===== config.mk =====
export PLATFORM = asap7
export DESIGN_NAME = garage_gate_arbiter_flat
export DESIGN_NICKNAME = d
export VERILOG_FILES = /design/src/rtl/garage_gate_arbiter_if.sv /design/src/rtl/garage_gate_arbiter.sv /design/src/flat_wrapper.sv
export SDC_FILE = /design/constraint.sdc
export NUM_CORES = 1
export LEC_CHECK = 0
export CORE_AREA = 1.2 1.2 7.7 7.9
export CORNER = BC
export CTS_CLUSTER_SIZE = 16
export DETAILED_ROUTE_END_ITERATION = 8
export DIE_AREA = 0 0 8.9 9.1
export DONT_BUFFER_PORTS = 1
export PLACE_DENSITY = 0.51
export SYNTH_ARGS = -nofsm -noshare
export SYNTH_HDL_FRONTEND = slang
export SYNTH_SLANG_ARGS = --single-unit

===== constraint.sdc =====
# times in ps, capacitances in fF
create_clock -name clk -period 190 [get_ports clk]
set_input_delay 9.5 -clock clk [delete_from_list [all_inputs] [get_ports clk]]
set_output_delay 9.5 -clock clk [all_outputs]
set_load 0.5 [all_outputs]

===== src/rtl/garage_gate_arbiter_if.sv =====
// rtl/garage_gate_arbiter_if.sv - lane sensor / occupancy counter bundle for the garage gate arbiter
interface garage_gate_arbiter_if #(
  parameter int CNT_W = 6
);
  logic             entry_req;
  logic             exit_req;
  logic             pass_sensor;
  logic [CNT_W-1:0] car_count;
  logic             gate_open;
  logic             entry_grant;
  logic             exit_grant;
  logic             cnt_inc;
  logic             cnt_dec;
  logic             entry_denied;
  logic             timeout_evt;
  logic [1:0]       state;

  modport master (
    output entry_req, exit_req, pass_sensor, car_count,
    input  gate_open, entry_grant, exit_grant, cnt_inc, cnt_dec,
           entry_denied, timeout_evt, state
  );

  modport slave (
    input  entry_req, exit_req, pass_sensor, car_count,
    output gate_open, entry_grant, exit_grant, cnt_inc, cnt_dec,
           entry_denied, timeout_evt, state
  );
endinterface


===== src/rtl/garage_gate_arbiter.sv =====
// rtl/garage_gate_arbiter.sv - shared entry/exit barrier arbiter; GATE_FAIR_RR_EN selects round-robin over exit-priority
module garage_gate_arbiter #(
  parameter int MAX_CARS     = 50,
  parameter int CNT_W        = 6,
  parameter int PASS_TIMEOUT = 32,
  parameter int GUARD_CYCLES = 4
) (
  input  logic                  clk,
  input  logic                  reset,
  garage_gate_arbiter_if.slave  bus
);

  typedef enum logic [1:0] {
    IDLE     = 2'd0,
    OPEN_IN  = 2'd1,
    OPEN_OUT = 2'd2,
    GUARD    = 2'd3
  } state_t;

  localparam int WAIT_W = $clog2(PASS_TIMEOUT + 1);
  localparam int GRD_W  = $clog2(GUARD_CYCLES + 1);
  localparam logic [CNT_W-1:0]  MAX_C     = CNT_W'(MAX_CARS);
  localparam logic [WAIT_W-1:0] WAIT_LAST = WAIT_W'(PASS_TIMEOUT - 1);
  localparam logic [GRD_W-1:0]  GRD_LAST  = GRD_W'(GUARD_CYCLES - 1);

  state_t            state_q;
  logic [WAIT_W-1:0] wait_q;
  logic [GRD_W-1:0]  guard_q;
  logic              last_served_q;
  logic              gate_open_q;
  logic              entry_grant_q;
  logic              exit_grant_q;
  logic              cnt_inc_q;
  logic              cnt_dec_q;
  logic              entry_denied_q;
  logic              timeout_evt_q;

  logic entry_ok;
  logic exit_ok;
  logic serve_exit;

  assign entry_ok = bus.entry_req && (bus.car_count < MAX_C);
  assign exit_ok  = bus.exit_req && (bus.car_count != '0);

`ifdef GATE_FAIR_RR_EN
  // Under contention, hand the gate to whichever side did not go last.
  assign serve_exit = exit_ok && (!entry_ok || !last_served_q);
`else
  assign serve_exit = exit_ok;
`endif

  always_ff @(posedge clk) begin
    if (reset) begin
      state_q        <= IDLE;
      wait_q         <= '0;
      guard_q        <= '0;
      last_served_q  <= 1'b0;
      gate_open_q    <= 1'b0;
      entry_grant_q  <= 1'b0;
      exit_grant_q   <= 1'b0;
      cnt_inc_q      <= 1'b0;
      cnt_dec_q      <= 1'b0;
      entry_denied_q <= 1'b0;
      timeout_evt_q  <= 1'b0;
    end else begin
      cnt_inc_q      <= 1'b0;
      cnt_dec_q      <= 1'b0;
      timeout_evt_q  <= 1'b0;
      entry_denied_q <= 1'b0;
      case (state_q)
        IDLE: begin
          entry_denied_q <= bus.entry_req && (bus.car_count >= MAX_C);
          wait_q         <= '0;
          if (serve_exit) begin
            state_q       <= OPEN_OUT;
            gate_open_q   <= 1'b1;
            exit_grant_q  <= 1'b1;
            last_served_q <= 1'b1;
          end else if (entry_ok) begin
            state_q       <= OPEN_IN;
            gate_open_q   <= 1'b1;
            entry_grant_q <= 1'b1;
            last_served_q <= 1'b0;
          end else begin
            last_served_q <= last_served_q;
          end
        end
        OPEN_IN, OPEN_OUT: begin
          // A pass on the final wait cycle still counts the car.
          if (bus.pass_sensor || (wait_q == WAIT_LAST)) begin
            state_q       <= GUARD;
            guard_q       <= '0;
            gate_open_q   <= 1'b0;
            entry_grant_q <= 1'b0;
            exit_grant_q  <= 1'b0;
            cnt_inc_q     <= bus.pass_sensor && (state_q == OPEN_IN);
            cnt_dec_q     <= bus.pass_sensor && (state_q == OPEN_OUT);
            timeout_evt_q <= !bus.pass_sensor;
          end else begin
            wait_q <= wait_q + 1'b1;
          end
        end
        GUARD: begin
          if (guard_q == GRD_LAST) begin
            state_q <= IDLE;
          end else begin
            guard_q <= guard_q + 1'b1;
          end
        end
        default: state_q <= IDLE;
      endcase
    end
  end

  assign bus.state        = state_q;
  assign bus.gate_open    = gate_open_q;
  assign bus.entry_grant  = entry_grant_q;
  assign bus.exit_grant   = exit_grant_q;
  assign bus.cnt_inc      = cnt_inc_q;
  assign bus.cnt_dec      = cnt_dec_q;
  assign bus.entry_denied = entry_denied_q;
  assign bus.timeout_evt  = timeout_evt_q;

endmodule


===== src/flat_wrapper.sv =====
// flat-port wrapper written by rule: the top's interface ports become plain ports
module garage_gate_arbiter_flat 
#(
  parameter int MAX_CARS     = 50,
  parameter int CNT_W        = 6,
  parameter int PASS_TIMEOUT = 32,
  parameter int GUARD_CYCLES = 4
)
  (clk, reset, bus_entry_req, bus_exit_req, bus_pass_sensor, bus_car_count, bus_gate_open, bus_entry_grant, bus_exit_grant, bus_cnt_inc, bus_cnt_dec, bus_entry_denied, bus_timeout_evt, bus_state);
  garage_gate_arbiter_if #(.CNT_W(CNT_W)) bus_i ();
  input  logic clk;
  input  logic reset;
  input wire logic [$bits(bus_i.entry_req)-1:0] bus_entry_req;
  input wire logic [$bits(bus_i.exit_req)-1:0] bus_exit_req;
  input wire logic [$bits(bus_i.pass_sensor)-1:0] bus_pass_sensor;
  input wire logic [$bits(bus_i.car_count)-1:0] bus_car_count;
  output wire logic [$bits(bus_i.gate_open)-1:0] bus_gate_open;
  output wire logic [$bits(bus_i.entry_grant)-1:0] bus_entry_grant;
  output wire logic [$bits(bus_i.exit_grant)-1:0] bus_exit_grant;
  output wire logic [$bits(bus_i.cnt_inc)-1:0] bus_cnt_inc;
  output wire logic [$bits(bus_i.cnt_dec)-1:0] bus_cnt_dec;
  output wire logic [$bits(bus_i.entry_denied)-1:0] bus_entry_denied;
  output wire logic [$bits(bus_i.timeout_evt)-1:0] bus_timeout_evt;
  output wire logic [$bits(bus_i.state)-1:0] bus_state;
  assign bus_i.entry_req = bus_entry_req;
  assign bus_i.exit_req = bus_exit_req;
  assign bus_i.pass_sensor = bus_pass_sensor;
  assign bus_i.car_count = bus_car_count;
  assign bus_gate_open = bus_i.gate_open;
  assign bus_entry_grant = bus_i.entry_grant;
  assign bus_exit_grant = bus_i.exit_grant;
  assign bus_cnt_inc = bus_i.cnt_inc;
  assign bus_cnt_dec = bus_i.cnt_dec;
  assign bus_entry_denied = bus_i.entry_denied;
  assign bus_timeout_evt = bus_i.timeout_evt;
  assign bus_state = bus_i.state;
  garage_gate_arbiter #(.MAX_CARS(MAX_CARS), .CNT_W(CNT_W), .PASS_TIMEOUT(PASS_TIMEOUT), .GUARD_CYCLES(GUARD_CYCLES)) u_core (.clk(clk), .reset(reset), .bus(bus_i));
endmodule

==> flow_metrics.env, run 1 <==
export IMPL_maxSlewViolCount=0
export IMPL_syn_num_nets=117
export IMPL_io_pins=20
export IMPL_grt_pass1_wl_um=420
export IMPL_cp_data_arrival_time_ps=205
export IMPL_max_stage_delay_ps=45
export IMPL_clock_latency_ps=33
export IMPL_holdPathStages=3
export IMPL_whs_ps=1.11
export IMPL_fp_dieW_um=8.90
export IMPL_core_area_sq_um=41.6
export IMPL_dieArea_sq_um=81.0
export IMPL_cp_num_buf_inv=1
export IMPL_fin_setup_tns_ps=0
export IMPL_crit_fanout=6
export IMPL_finalCriticalPeriod_ps=176
export IMPL_n_fill_cell=224
export IMPL_max_freq_mhz=5680
export IMPL_crit_path_start_kind="register"
export IMPL_drc=0
export IMPL_grt_max_degree=13
export IMPL_start_util=0.320
export IMPL_multi_input_area_sq_um=6.85
export IMPL_maxCapViolCount=0
export IMPL_layout_cells_most_common_list="18 x INVx1, 18 x DFFHQNx1, 14 x BUFx2, 8 x AO21x1, 8 x AND3x1"
export IMPL_clock_root_buffer="BUFx2"
export IMPL_synth_comb_area_leader="simple AND/OR/NAND/NOR gates"
export IMPL_antenna_cells=0
export IMPL_netlist_area_sq_um=13.3
export IMPL_worstSetupPathType="reg2reg"
export IMPL_synth_xor_area_frac=0.0120
export IMPL_synth_area_leaders="DFFHQNx1 39%, INVx1 5.9%, AND3x1 5.3%, AO21x1 5.3%, OR3x1 4.6%"
export IMPL_syn_to_final_growth_pct=19.7
export IMPL_reg2reg_depth=6
export IMPL_vias=994
export IMPL_post_drt_wl_per_cell_um=1.50
export IMPL_cts_buffer_depth=2
export IMPL_rsz0062_at_grt="no"
export IMPL_ys_types=28
export IMPL_synthAdderAreaFrac=0.00985
export IMPL_first_iter_violations=6
export IMPL_regArea_sq_um=5.25
export IMPL_status="completed"
export IMPL_cts_num_sinks=18
export IMPL_yosys_area_share_simple=0.268
export IMPL_overflow=0
export IMPL_cp_end_kind="register"
export IMPL_powerDensity_nw_per_um2=33400
export IMPL_die_height_um=9.10
export IMPL_grt_pass1_vias=987
export IMPL_synth_compound_area_frac=0.224
export IMPL_syn_instance_count=106
export IMPL_nets=135
export IMPL_cp_num_cells=6
export IMPL_worstMarginPinSlew_ps=58.7
export IMPL_hp_class="in2reg"
export IMPL_finalWeightedCongestion=0.482
export IMPL_postRouteAntennaNets=0
export IMPL_hpwl_um=198
export IMPL_drtPass1Iterations=2
export IMPL_gr_usage_all_layers=0.0422
export IMPL_htreeDepth=1
export IMPL_path_delay_family="simple AND/OR/NAND/NOR gates"
export IMPL_required_ps=219
export IMPL_rows=24
export IMPL_synth_area_per_cell_sq_um=0.126
export IMPL_clkTransAtPathRegs_ps=24
export IMPL_cts_buffers=3
export IMPL_ys_warn_count=1
export IMPL_slew_headroom=0.817
export IMPL_io_buffers=0
export IMPL_worst_ir_drop_vdd_mv=4.74
export IMPL_synth_seq_cells=18
export IMPL_synth_seq_area_share=0.394
export IMPL_hold_viol=0
export IMPL_synthDominantCellAreaShare=0.394
export IMPL_drive_above_1_share=0.309
export IMPL_min_period_over_period=0.927
export IMPL_cts_tree="built"
export IMPL_viasPerCell=5.81
export IMPL_cts_setup_buffers=0
export IMPL_synth_top_area_cell="DFFHQNx1"
export IMPL_final_core_util=0.383
export IMPL_finClkSkew_ps=2.05
export IMPL_power_leakage_nw=9.22
export IMPL_setup_viol=0
export IMPL_routed_wl_um=256
export IMPL_cp_cell_sequence="OR5x1 -> OAI21x1 -> NAND2x1 -> AO21x1 -> AOI21x1 -> BUFx2"
export IMPL_cp_slowest_cell="DFFHQNx1"
## state kept, by name, indices dropped and copies added, names as in the netlist
name and flops:
u_core.bus.gate_open 1, u_core.bus.entry_grant 1, u_core.bus.entry_denied 1, u_core.wait_q 6, u_core.guard_q 3, u_core.bus.state 2
u_core.bus.cnt_inc 1, u_core.bus.cnt_dec 1, u_core.bus.exit_grant 1, u_core.bus.timeout_evt 1
## worst paths after layout
check | endpoint | startpoint | slack (ps)
worst max-delay path | u_core.wait_q[0]$_SDFFE_PP0P_ | u_core.wait_q[3]$_SDFFE_PP0P_ | 14
worst min-delay path | u_core.guard_q[0]$_SDFFE_PP0P_ | reset | 1
worst max register to register | u_core.wait_q[0]$_SDFFE_PP0P_ | u_core.wait_q[3]$_SDFFE_PP0P_ | 14
worst min register to register | u_core.wait_q[3]$_SDFFE_PP0P_ | u_core.wait_q[3]$_SDFFE_PP0P_ | 45
## layer usage
| layer | GRT usage | part of all wire | routed length [um] | up-vias |
|---|---|---|---|---|
| M1 | - | - | - | 394 |
| M2 | 0.0836 | 0.37 | 94 | 528 |
| M3 | 0.0810 | 0.46 | 119 | 54 |
| M4 | 0.0138 | 0.082 | 21 | 18 |
| M5 | 0.0285 | 0.082 | 21 | 0 |
| M6 | 0 | 0 | 0 | 0 |
| M7 | 0 | 0 | 0 | - |
## synth_stat cells
cell,number
NOR2x1,4
AO32x1,1
OA211x2,2
OR2x2,1
INVx1,18
AND2x2,6
AND5x1,1
AND4x1,2
OR2x4,1
OAI21x1,4
OR5x1,1
OA21x2,3
OAI22x1,1
AOI211x1,2
DFFHQNx1,18
BUFx2,2
OR4x1,1
AOI221x1,1
BUFx6f,2
AOI21x1,2
AND4x2,1
OR3x1,7
NAND2x1,6
AO31x2,1
AO21x1,8
XOR2x2,1
AND3x1,8
MAJx2,1
## where the power goes
part / internal (mW) / switching, mW
combinational: 0.115 / 0.133
sequential: 0.186 / 0.0174
clock: 0.0341 / 0.0470
total: 0.335 / 0.198
## final cells by class
class,count,area share
Multi-Input combinational cell,66,0.430
Sequential cell,18,0.329
Clock buffer,4,0.0210
Timing Repair Buffer,17,0.0832
Inverter,18,0.0494
Tap cell,48,0.0878
## through the flow
step | worst slack, ps | instances | cell area, sq um | power, mW
final | 13.9 | 171 | 16.0 | 0.533
after global routing | 8.57 | 171 | 16.0 | 0.555
after CTS | 14.5 | 171 | 16.0 | 0.537
after detailed placement | 12.8 | 156 | 14.8 | 0.450
after global placement | 16.7 | 156 | 14.8 | 0.450
after floorplan | 12.5 | 106 | 13.3 | 0.429
## worst reg2reg max path: stages, from the launching register on
cell and delay, ps:
DFFHQNx1 45, OR5x1 41, OAI21x1 24, NAND2x1 18, AO21x1 21, AOI21x1 9
BUFx2 14
## cell families (layout without fill, tap and decap cells)
group / count (synthesis) / count (layout)
adders and majority gates: 1 / 1
AOI/OAI and AO/OA: 25 / 25
buffers and inverters: 22 / 39
xor gates and xnor gates: 1 / 1
and+or+nand+nor: 39 / 39
DFF: 18 / 18
## what timing repair did
item / CTS / global route
hold endpoints to repair: 10 / 0
hold buffers: 11 / 0
resized for setup: 0 / 0
(Power assumes the default switching activity.)
==> run 2: changes to the inputs <==
--- a/config.mk
+++ b/config.mk
@@ -12,6 +12,7 @@
 export DIE_AREA = 0 0 8.9 9.1
 export DONT_BUFFER_PORTS = 1
 export PLACE_DENSITY = 0.51
+export REMOVE_ABC_BUFFERS = 1
 export SYNTH_ARGS = -nofsm -noshare
 export SYNTH_HDL_FRONTEND = slang
 export SYNTH_SLANG_ARGS = --single-unit
==> run 2 against run 1 <==
Net effect: critical path depth did not move; final cell count up 0.58%; hold slack better by 0.12 ps; largest cell class unchanged; clock power is 0.5% lower; combinational power is essentially flat; count of clock-buffer cells in the layout is the same; die area stayed put.
==> flow_metrics.env, run 2 (same netlist as run 1, synthesis figures left out) <==
export IMPL_status="completed"
export IMPL_cp_data_arrival_time_ps=206
export IMPL_dieArea_sq_um=81.0
export IMPL_clock_latency_ps=34
export IMPL_fin_setup_tns_ps=0
export IMPL_finalWeightedCongestion=0.488
export IMPL_layout_cells_most_common_list="18 x INVx1, 18 x DFFHQNx1, 15 x BUFx2, 8 x AO21x1, 8 x AND3x1"
export IMPL_grt_max_degree=13
export IMPL_final_core_util=0.385
export IMPL_drc=0
export IMPL_cts_tree="built"
export IMPL_drtPass1Iterations=2
export IMPL_post_drt_wl_per_cell_um=1.44
export IMPL_maxCapViolCount=0
export IMPL_setup_viol=0
export IMPL_power_leakage_nw=9.29
export IMPL_worstSetupPathType="reg2reg"
export IMPL_crit_path_start_kind="register"
export IMPL_first_iter_violations=19
export IMPL_core_area_sq_um=41.6
export IMPL_max_freq_mhz=5660
export IMPL_powerDensity_nw_per_um2=33200
export IMPL_worst_ir_drop_vdd_mv=4.00
export IMPL_final_area_sq_um=16.0
export IMPL_crit_start="u_core.wait_q[3]$_SDFFE_PP0P_"
export IMPL_cts_buffer_depth=2
export IMPL_slew_headroom=0.812
export IMPL_grt_pass1_vias=938
export IMPL_fp_dieW_um=8.90
export IMPL_cp_slowest_cell="DFFHQNx1"
export IMPL_die_height_um=9.10
export IMPL_cts_num_sinks=18
export IMPL_syn_to_final_growth_pct=20.2
export IMPL_crit_fanout=6
export IMPL_largest_register_ffs=6
export IMPL_cp_end_kind="register"
export IMPL_min_period_over_period=0.929
export IMPL_placed_cell_area_sq_um=14.8
export IMPL_finalCriticalPeriod_ps=177
export IMPL_overflow=0
export IMPL_clkTransAtPathRegs_ps=24
export IMPL_nets=136
export IMPL_io_pins=20
export IMPL_regMostFlops="u_core.wait_q"
export IMPL_max_stage_delay_ps=45
export IMPL_hp_class="in2reg"
export IMPL_worstMarginPinSlew_ps=60.2
export IMPL_finClkSkew_ps=2.27
export IMPL_start_util=0.320
export IMPL_cts_resized=0
export IMPL_r2r_start="u_core.wait_q[3]$_SDFFE_PP0P_"
export IMPL_rsz0062_at_grt="no"
export IMPL_vias=951
export IMPL_gr_usage_all_layers=0.0415
export IMPL_grt_pass1_wl_um=412
export IMPL_htreeDepth=1
export IMPL_antenna_cells=0
export IMPL_cts_buffers=3
export IMPL_rows=24
export IMPL_cp_cell_sequence="OR5x1 -> OAI21x1 -> NAND2x1 -> AO21x1 -> AOI21x1 -> BUFx2"
export IMPL_min_from="bus_exit_req"
export IMPL_clock_root_buffer="BUFx2"
export IMPL_io_buffers=0
export IMPL_routed_wl_um=247
export IMPL_hpwl_um=187
export IMPL_drive_above_1_share=0.315
export IMPL_viasPerCell=5.53
export IMPL_required_ps=219
export IMPL_p_total_mw=0.532
export IMPL_cts_setup_buffers=0
export IMPL_maxSlewViolCount=0
export IMPL_hold_viol=0
export IMPL_postRouteAntennaNets=0
==> run 2: repair_timing <==
action | CTS | global route
hold buffers | 10 | 2
hold endpoints to repair | 10 | 2
setup endpoints to repair | 0 | 0
==> run 2: final timing paths <==
kind	endpoint	slack [ps]	cells past startpoint
worst max-delay path	u_core.wait_q[0]$_SDFFE_PP0P_	13	6
worst min-delay path	u_core.bus.exit_grant$_SDFFE_PP0P_	1	4
worst max register to register	u_core.wait_q[0]$_SDFFE_PP0P_	13	6
worst min register to register	u_core.wait_q[3]$_SDFFE_PP0P_	44	1
==> run 2: routing by layer <==
layer | track usage | routed length, um | vias up
M1 | - | - | 396
M2 | 0.0758 | 93 | 500
M3 | 0.0835 | 117 | 37
M4 | 0.0179 | 18 | 18
M5 | 0.0263 | 17 | 0
M6 | 0 | 0 | 0
M7 | 0 | 0 | -
==> run 2: cell type report <==
cell class	count	area, sq um
fill	213	25.6
timing repair buffer	18	1.40
tap	48	1.40
clock buffer	4	0.335
sequential	18	5.25
multi-input combinational	66	6.85
inverter	18	0.787
==> run 2: critical path: cells and delay by family, from the launching register on <==
family,cells,cell delay (ps)
buffers and inverters,1,14
AOI/OAI and AO/OA,3,52
DFF,1,45
and+or+nand+nor,2,59
==> run 2: where the power goes <==
group	internal [mW]	switching, mW
combinational	0.116	0.133
clock	0.0341	0.0466
sequential	0.186	0.0169
total	0.336	0.196
==> run 2: per-stage QoR <==
stage	hold slack, ps	cells	worst slack (ps)
after floorplan	4.23	102	10.8
after global placement	5.70	156	16.3
after detailed placement	5.63	156	13.5
after CTS	0.181	170	14.4
after global routing	0.0829	172	7.61
final	1.23	172	13.4
==> run 3: changes to the inputs <==
--- a/config.mk
+++ b/config.mk
@@ -5,11 +5,12 @@
 export SDC_FILE = /design/constraint.sdc
 export NUM_CORES = 1
 export LEC_CHECK = 0
-export CORE_AREA = 1.2 1.2 7.7 7.9
+export ABC_AREA = 1
+export CORE_AREA = 1.2 1.2 8.1 8.3
 export CORNER = BC
 export CTS_CLUSTER_SIZE = 16
 export DETAILED_ROUTE_END_ITERATION = 8
-export DIE_AREA = 0 0 8.9 9.1
+export DIE_AREA = 0 0 9.3 9.5
 export DONT_BUFFER_PORTS = 1
 export PLACE_DENSITY = 0.51
 export REMOVE_ABC_BUFFERS = 1
==> run 3 against run 2 <==
Net effect: cell area increased by 12%; via count rose by 6.5%; worst setup slack gained 2.6 ps; die area grew 9.1%; hold slack better by 2.9 ps; synthesized cell count grew 17%; global-route usage shrank 0.47 points; fmax grew 1.5%; utilization up 0.39 points; critical path type unchanged; highest routed layer unchanged.
==> flow_metrics.env, run 3 <==
export IMPL_maxCapViolCount=0
export IMPL_gr_usage_all_layers=0.0368
export IMPL_antenna_cells=0
export IMPL_cp_slowest_cell="DFFHQNx1"
export IMPL_drc=0
export IMPL_fin_cells=194
export IMPL_final_area_sq_um=18.0
export IMPL_yosysMostFrequentCell="INVx1"
export IMPL_worst_ir_drop_vdd_mv=5.20
export IMPL_max_stage_delay_ps=51
export IMPL_power_leakage_nw=10.2
export IMPL_postRouteAntennaNets=0
export IMPL_ys_types=23
export IMPL_htreeDepth=1
export IMPL_wl_m4_um=20
export IMPL_hpwl_um=198
export IMPL_final_common_cell="INVx1"
export IMPL_crit_path_start_kind="register"
export IMPL_rows=25
export IMPL_required_ps=213
export IMPL_fp_dieW_um=9.30
export IMPL_setup_viol=0
export IMPL_finClkSkew_ps=1.87
export IMPL_synth_area_per_cell_sq_um=0.121
export IMPL_synth_seq_cells=18
export IMPL_p_total_mw=0.536
export IMPL_drive_above_1_share=0.313
export IMPL_p_int_mw=0.308
export IMPL_rsz0062_at_grt="no"
export IMPL_worstSetupPathType="reg2reg"
export IMPL_clock_latency_ps=33
export IMPL_routed_wl_um=246
export IMPL_grt_pass1_wl_um=421
export IMPL_power_frac_comb=0.487
export IMPL_crit_fanout=7
export IMPL_start_util=0.325
export IMPL_io_buffers=0
export IMPL_fin_setup_tns_ps=0
export IMPL_layout_cells_most_common_list="23 x INVx1, 18 x BUFx2, 18 x DFFHQNx1, 13 x NOR2x1, 11 x AOI21x1"
export IMPL_hp_class="in2reg"
export IMPL_layout_setup_ws_ps=16.1
export IMPL_dp_slack_ps=16.0
export IMPL_syn_instance_count=124
export IMPL_drtPass1Iterations=2
export IMPL_cts_num_sinks=18
export IMPL_vias=1013
export IMPL_netSwitchingFraction=0.425
export IMPL_io_pins=20
export IMPL_synth_compound_area_frac=0.217
export IMPL_syn_to_final_growth_pct=19.7
export IMPL_yosys_most_used_dff="DFFHQNx1"
export IMPL_hold_viol=0
export IMPL_first_iter_violations=10
export IMPL_status="completed"
export IMPL_cp_end_kind="register"
export IMPL_viasPerCell=5.22
export IMPL_nets=157
export IMPL_drt_m2_wl_um=94
export IMPL_largest_register_ffs=6
export IMPL_regMostFlops="u_core.wait_q"
export IMPL_synth_seq_area_share=0.349
export IMPL_die_height_um=9.50
export IMPL_worst_path_most_repeated_cell="NAND2x1"
export IMPL_n_fill_cell=249
export IMPL_dieArea_sq_um=88.4
export IMPL_min_period_over_period=0.915
export IMPL_finalWeightedCongestion=0.493
export IMPL_synth_xor_area_frac=0.0533
export IMPL_clock_root_buffer="BUFx2"
export IMPL_cts_tree="built"
export IMPL_synth_top_area_cell="DFFHQNx1"
export IMPL_p_seq_frac=0.392
export IMPL_finalCriticalPeriod_ps=174
export IMPL_placed_cell_area_sq_um=16.7
export IMPL_switching_power_mw=0.228
export IMPL_slew_headroom=0.841
export IMPL_cp_data_arrival_time_ps=197
export IMPL_cts_buffer_depth=2
export IMPL_cp_cell_sequence="NOR2x2 -> NAND2x2 -> OAI21x1 -> NAND2x1 -> AND2x2 -> NAND2x1 -> AOI21x1"
export IMPL_async_flop_share=0
export IMPL_maxSlewViolCount=0
export IMPL_powerDensity_nw_per_um2=29800
export IMPL_synthDominantCellAreaShare=0.349
export IMPL_synth_comb_area_leader="simple AND/OR/NAND/NOR gates"
export IMPL_m3WireLength_um=115
export IMPL_grt_pass1_vias=1003
export IMPL_cts_buffers=3
export IMPL_clkTransAtPathRegs_ps=22
export IMPL_synthTopCellsByCount="23 x INVx1, 18 x DFFHQNx1, 13 x NOR2x1"
export IMPL_post_drt_wl_per_cell_um=1.27
export IMPL_overflow=0
export IMPL_synth_area_leaders="DFFHQNx1 35%, AOI21x1 8.5%, NOR2x1 7.6%, OAI21x1 7.0%, INVx1 6.7%"
export IMPL_ys_warn_count=1
export IMPL_netlist_area_sq_um=15.0
export IMPL_synthAdderAreaFrac=0
export IMPL_pwr_share_clk=0.121
export IMPL_grt_max_degree=13
export IMPL_max_freq_mhz=5750
export IMPL_core_area_sq_um=46.3
export IMPL_placed_cells=176
export IMPL_yosys_area_share_simple=0.294
export IMPL_worstMarginPinSlew_ps=50.8
==> run 3: path summary, 6_finish.rpt <==
kind,startpoint,to,slack (ps),depth (start not counted)
hold reg to reg,u_core.wait_q[3]$_SDFFE_PP0P_,u_core.wait_q[3]$_SDFFE_PP0P_,47,3
setup / recovery,u_core.wait_q[0]$_SDFFE_PP0P_,u_core.guard_q[1]$_SDFFE_PP0P_,16,7
setup reg to reg,u_core.wait_q[0]$_SDFFE_PP0P_,u_core.guard_q[1]$_SDFFE_PP0P_,16,7
hold / removal,bus_car_count[5],u_core.bus.gate_open$_SDFFE_PP0P_,4,4
==> run 3: timing repair <==
action,4_1_cts,5_1_grt
hold endpoints to repair,18,0
setup buffers,0,0
hold buffers,15,0
resized for setup,0,0
setup endpoints to repair,0,0
==> run 3: metal layers <==
| metal | part of all wire | vias to the layer above | global-route usage |
|---|---|---|---|
| M7 | 0 | - | 0 |
| M6 | 0 | 0 | 0 |
| M5 | 0.061 | 0 | 0.0131 |
| M4 | 0.081 | 14 | 0.0224 |
| M3 | 0.47 | 32 | 0.0701 |
| M2 | 0.38 | 536 | 0.0743 |
| M1 | - | 431 | - |
==> run 3: through the flow <==
| step | hold WS, ps | utilization |
|---|---|---|
| final | 4.09 | 0.389 |
| after global routing | 6.46 | 0.389 |
| after CTS | 3.93 | 0.389 |
| after detailed placement | 6.50 | 0.360 |
| after global placement | 6.57 | 0.360 |
| after floorplan | 4.23 | - |
==> run 3: cell families (layout without fill, tap and decap cells) <==
kind of cell | Yosys count | after routing
flip-flops | 18 | 18
AND/OR/NAND/NOR | 45 | 45
XOR/XNOR | 5 | 5
buffers and inverters | 27 | 47
AO/OA/AOI/OAI | 29 | 29
==> run 3: critical path, delay by kind of cell (launching register included) <==
family | cells | cell delay (ps)
AOI/OAI and AO/OA | 2 | 30
DFF | 1 | 51
and+or+nand+nor | 5 | 81
==> run 3: power by group through the flow <==
stage          logic (mW)  clock network (mW)  registers (mW)
2_1_floorplan       0.223                   0           0.217
3_3_place_gp        0.255                   0           0.217
3_5_place_dp        0.254                   0           0.217
4_1_cts             0.264              0.0667           0.211
5_1_grt             0.278              0.0704           0.212
6_report            0.261              0.0648           0.210
==> run 3: final cells by class <==
cell class	count	area [sq um]	share of cell area
multi-input combinational	79	8.49	0.472
sequential	18	5.25	0.292
tap	50	1.46	0.0810
timing repair buffer	19	1.44	0.0802
inverter	25	1.14	0.0632
clock buffer	3	0.219	0.0122
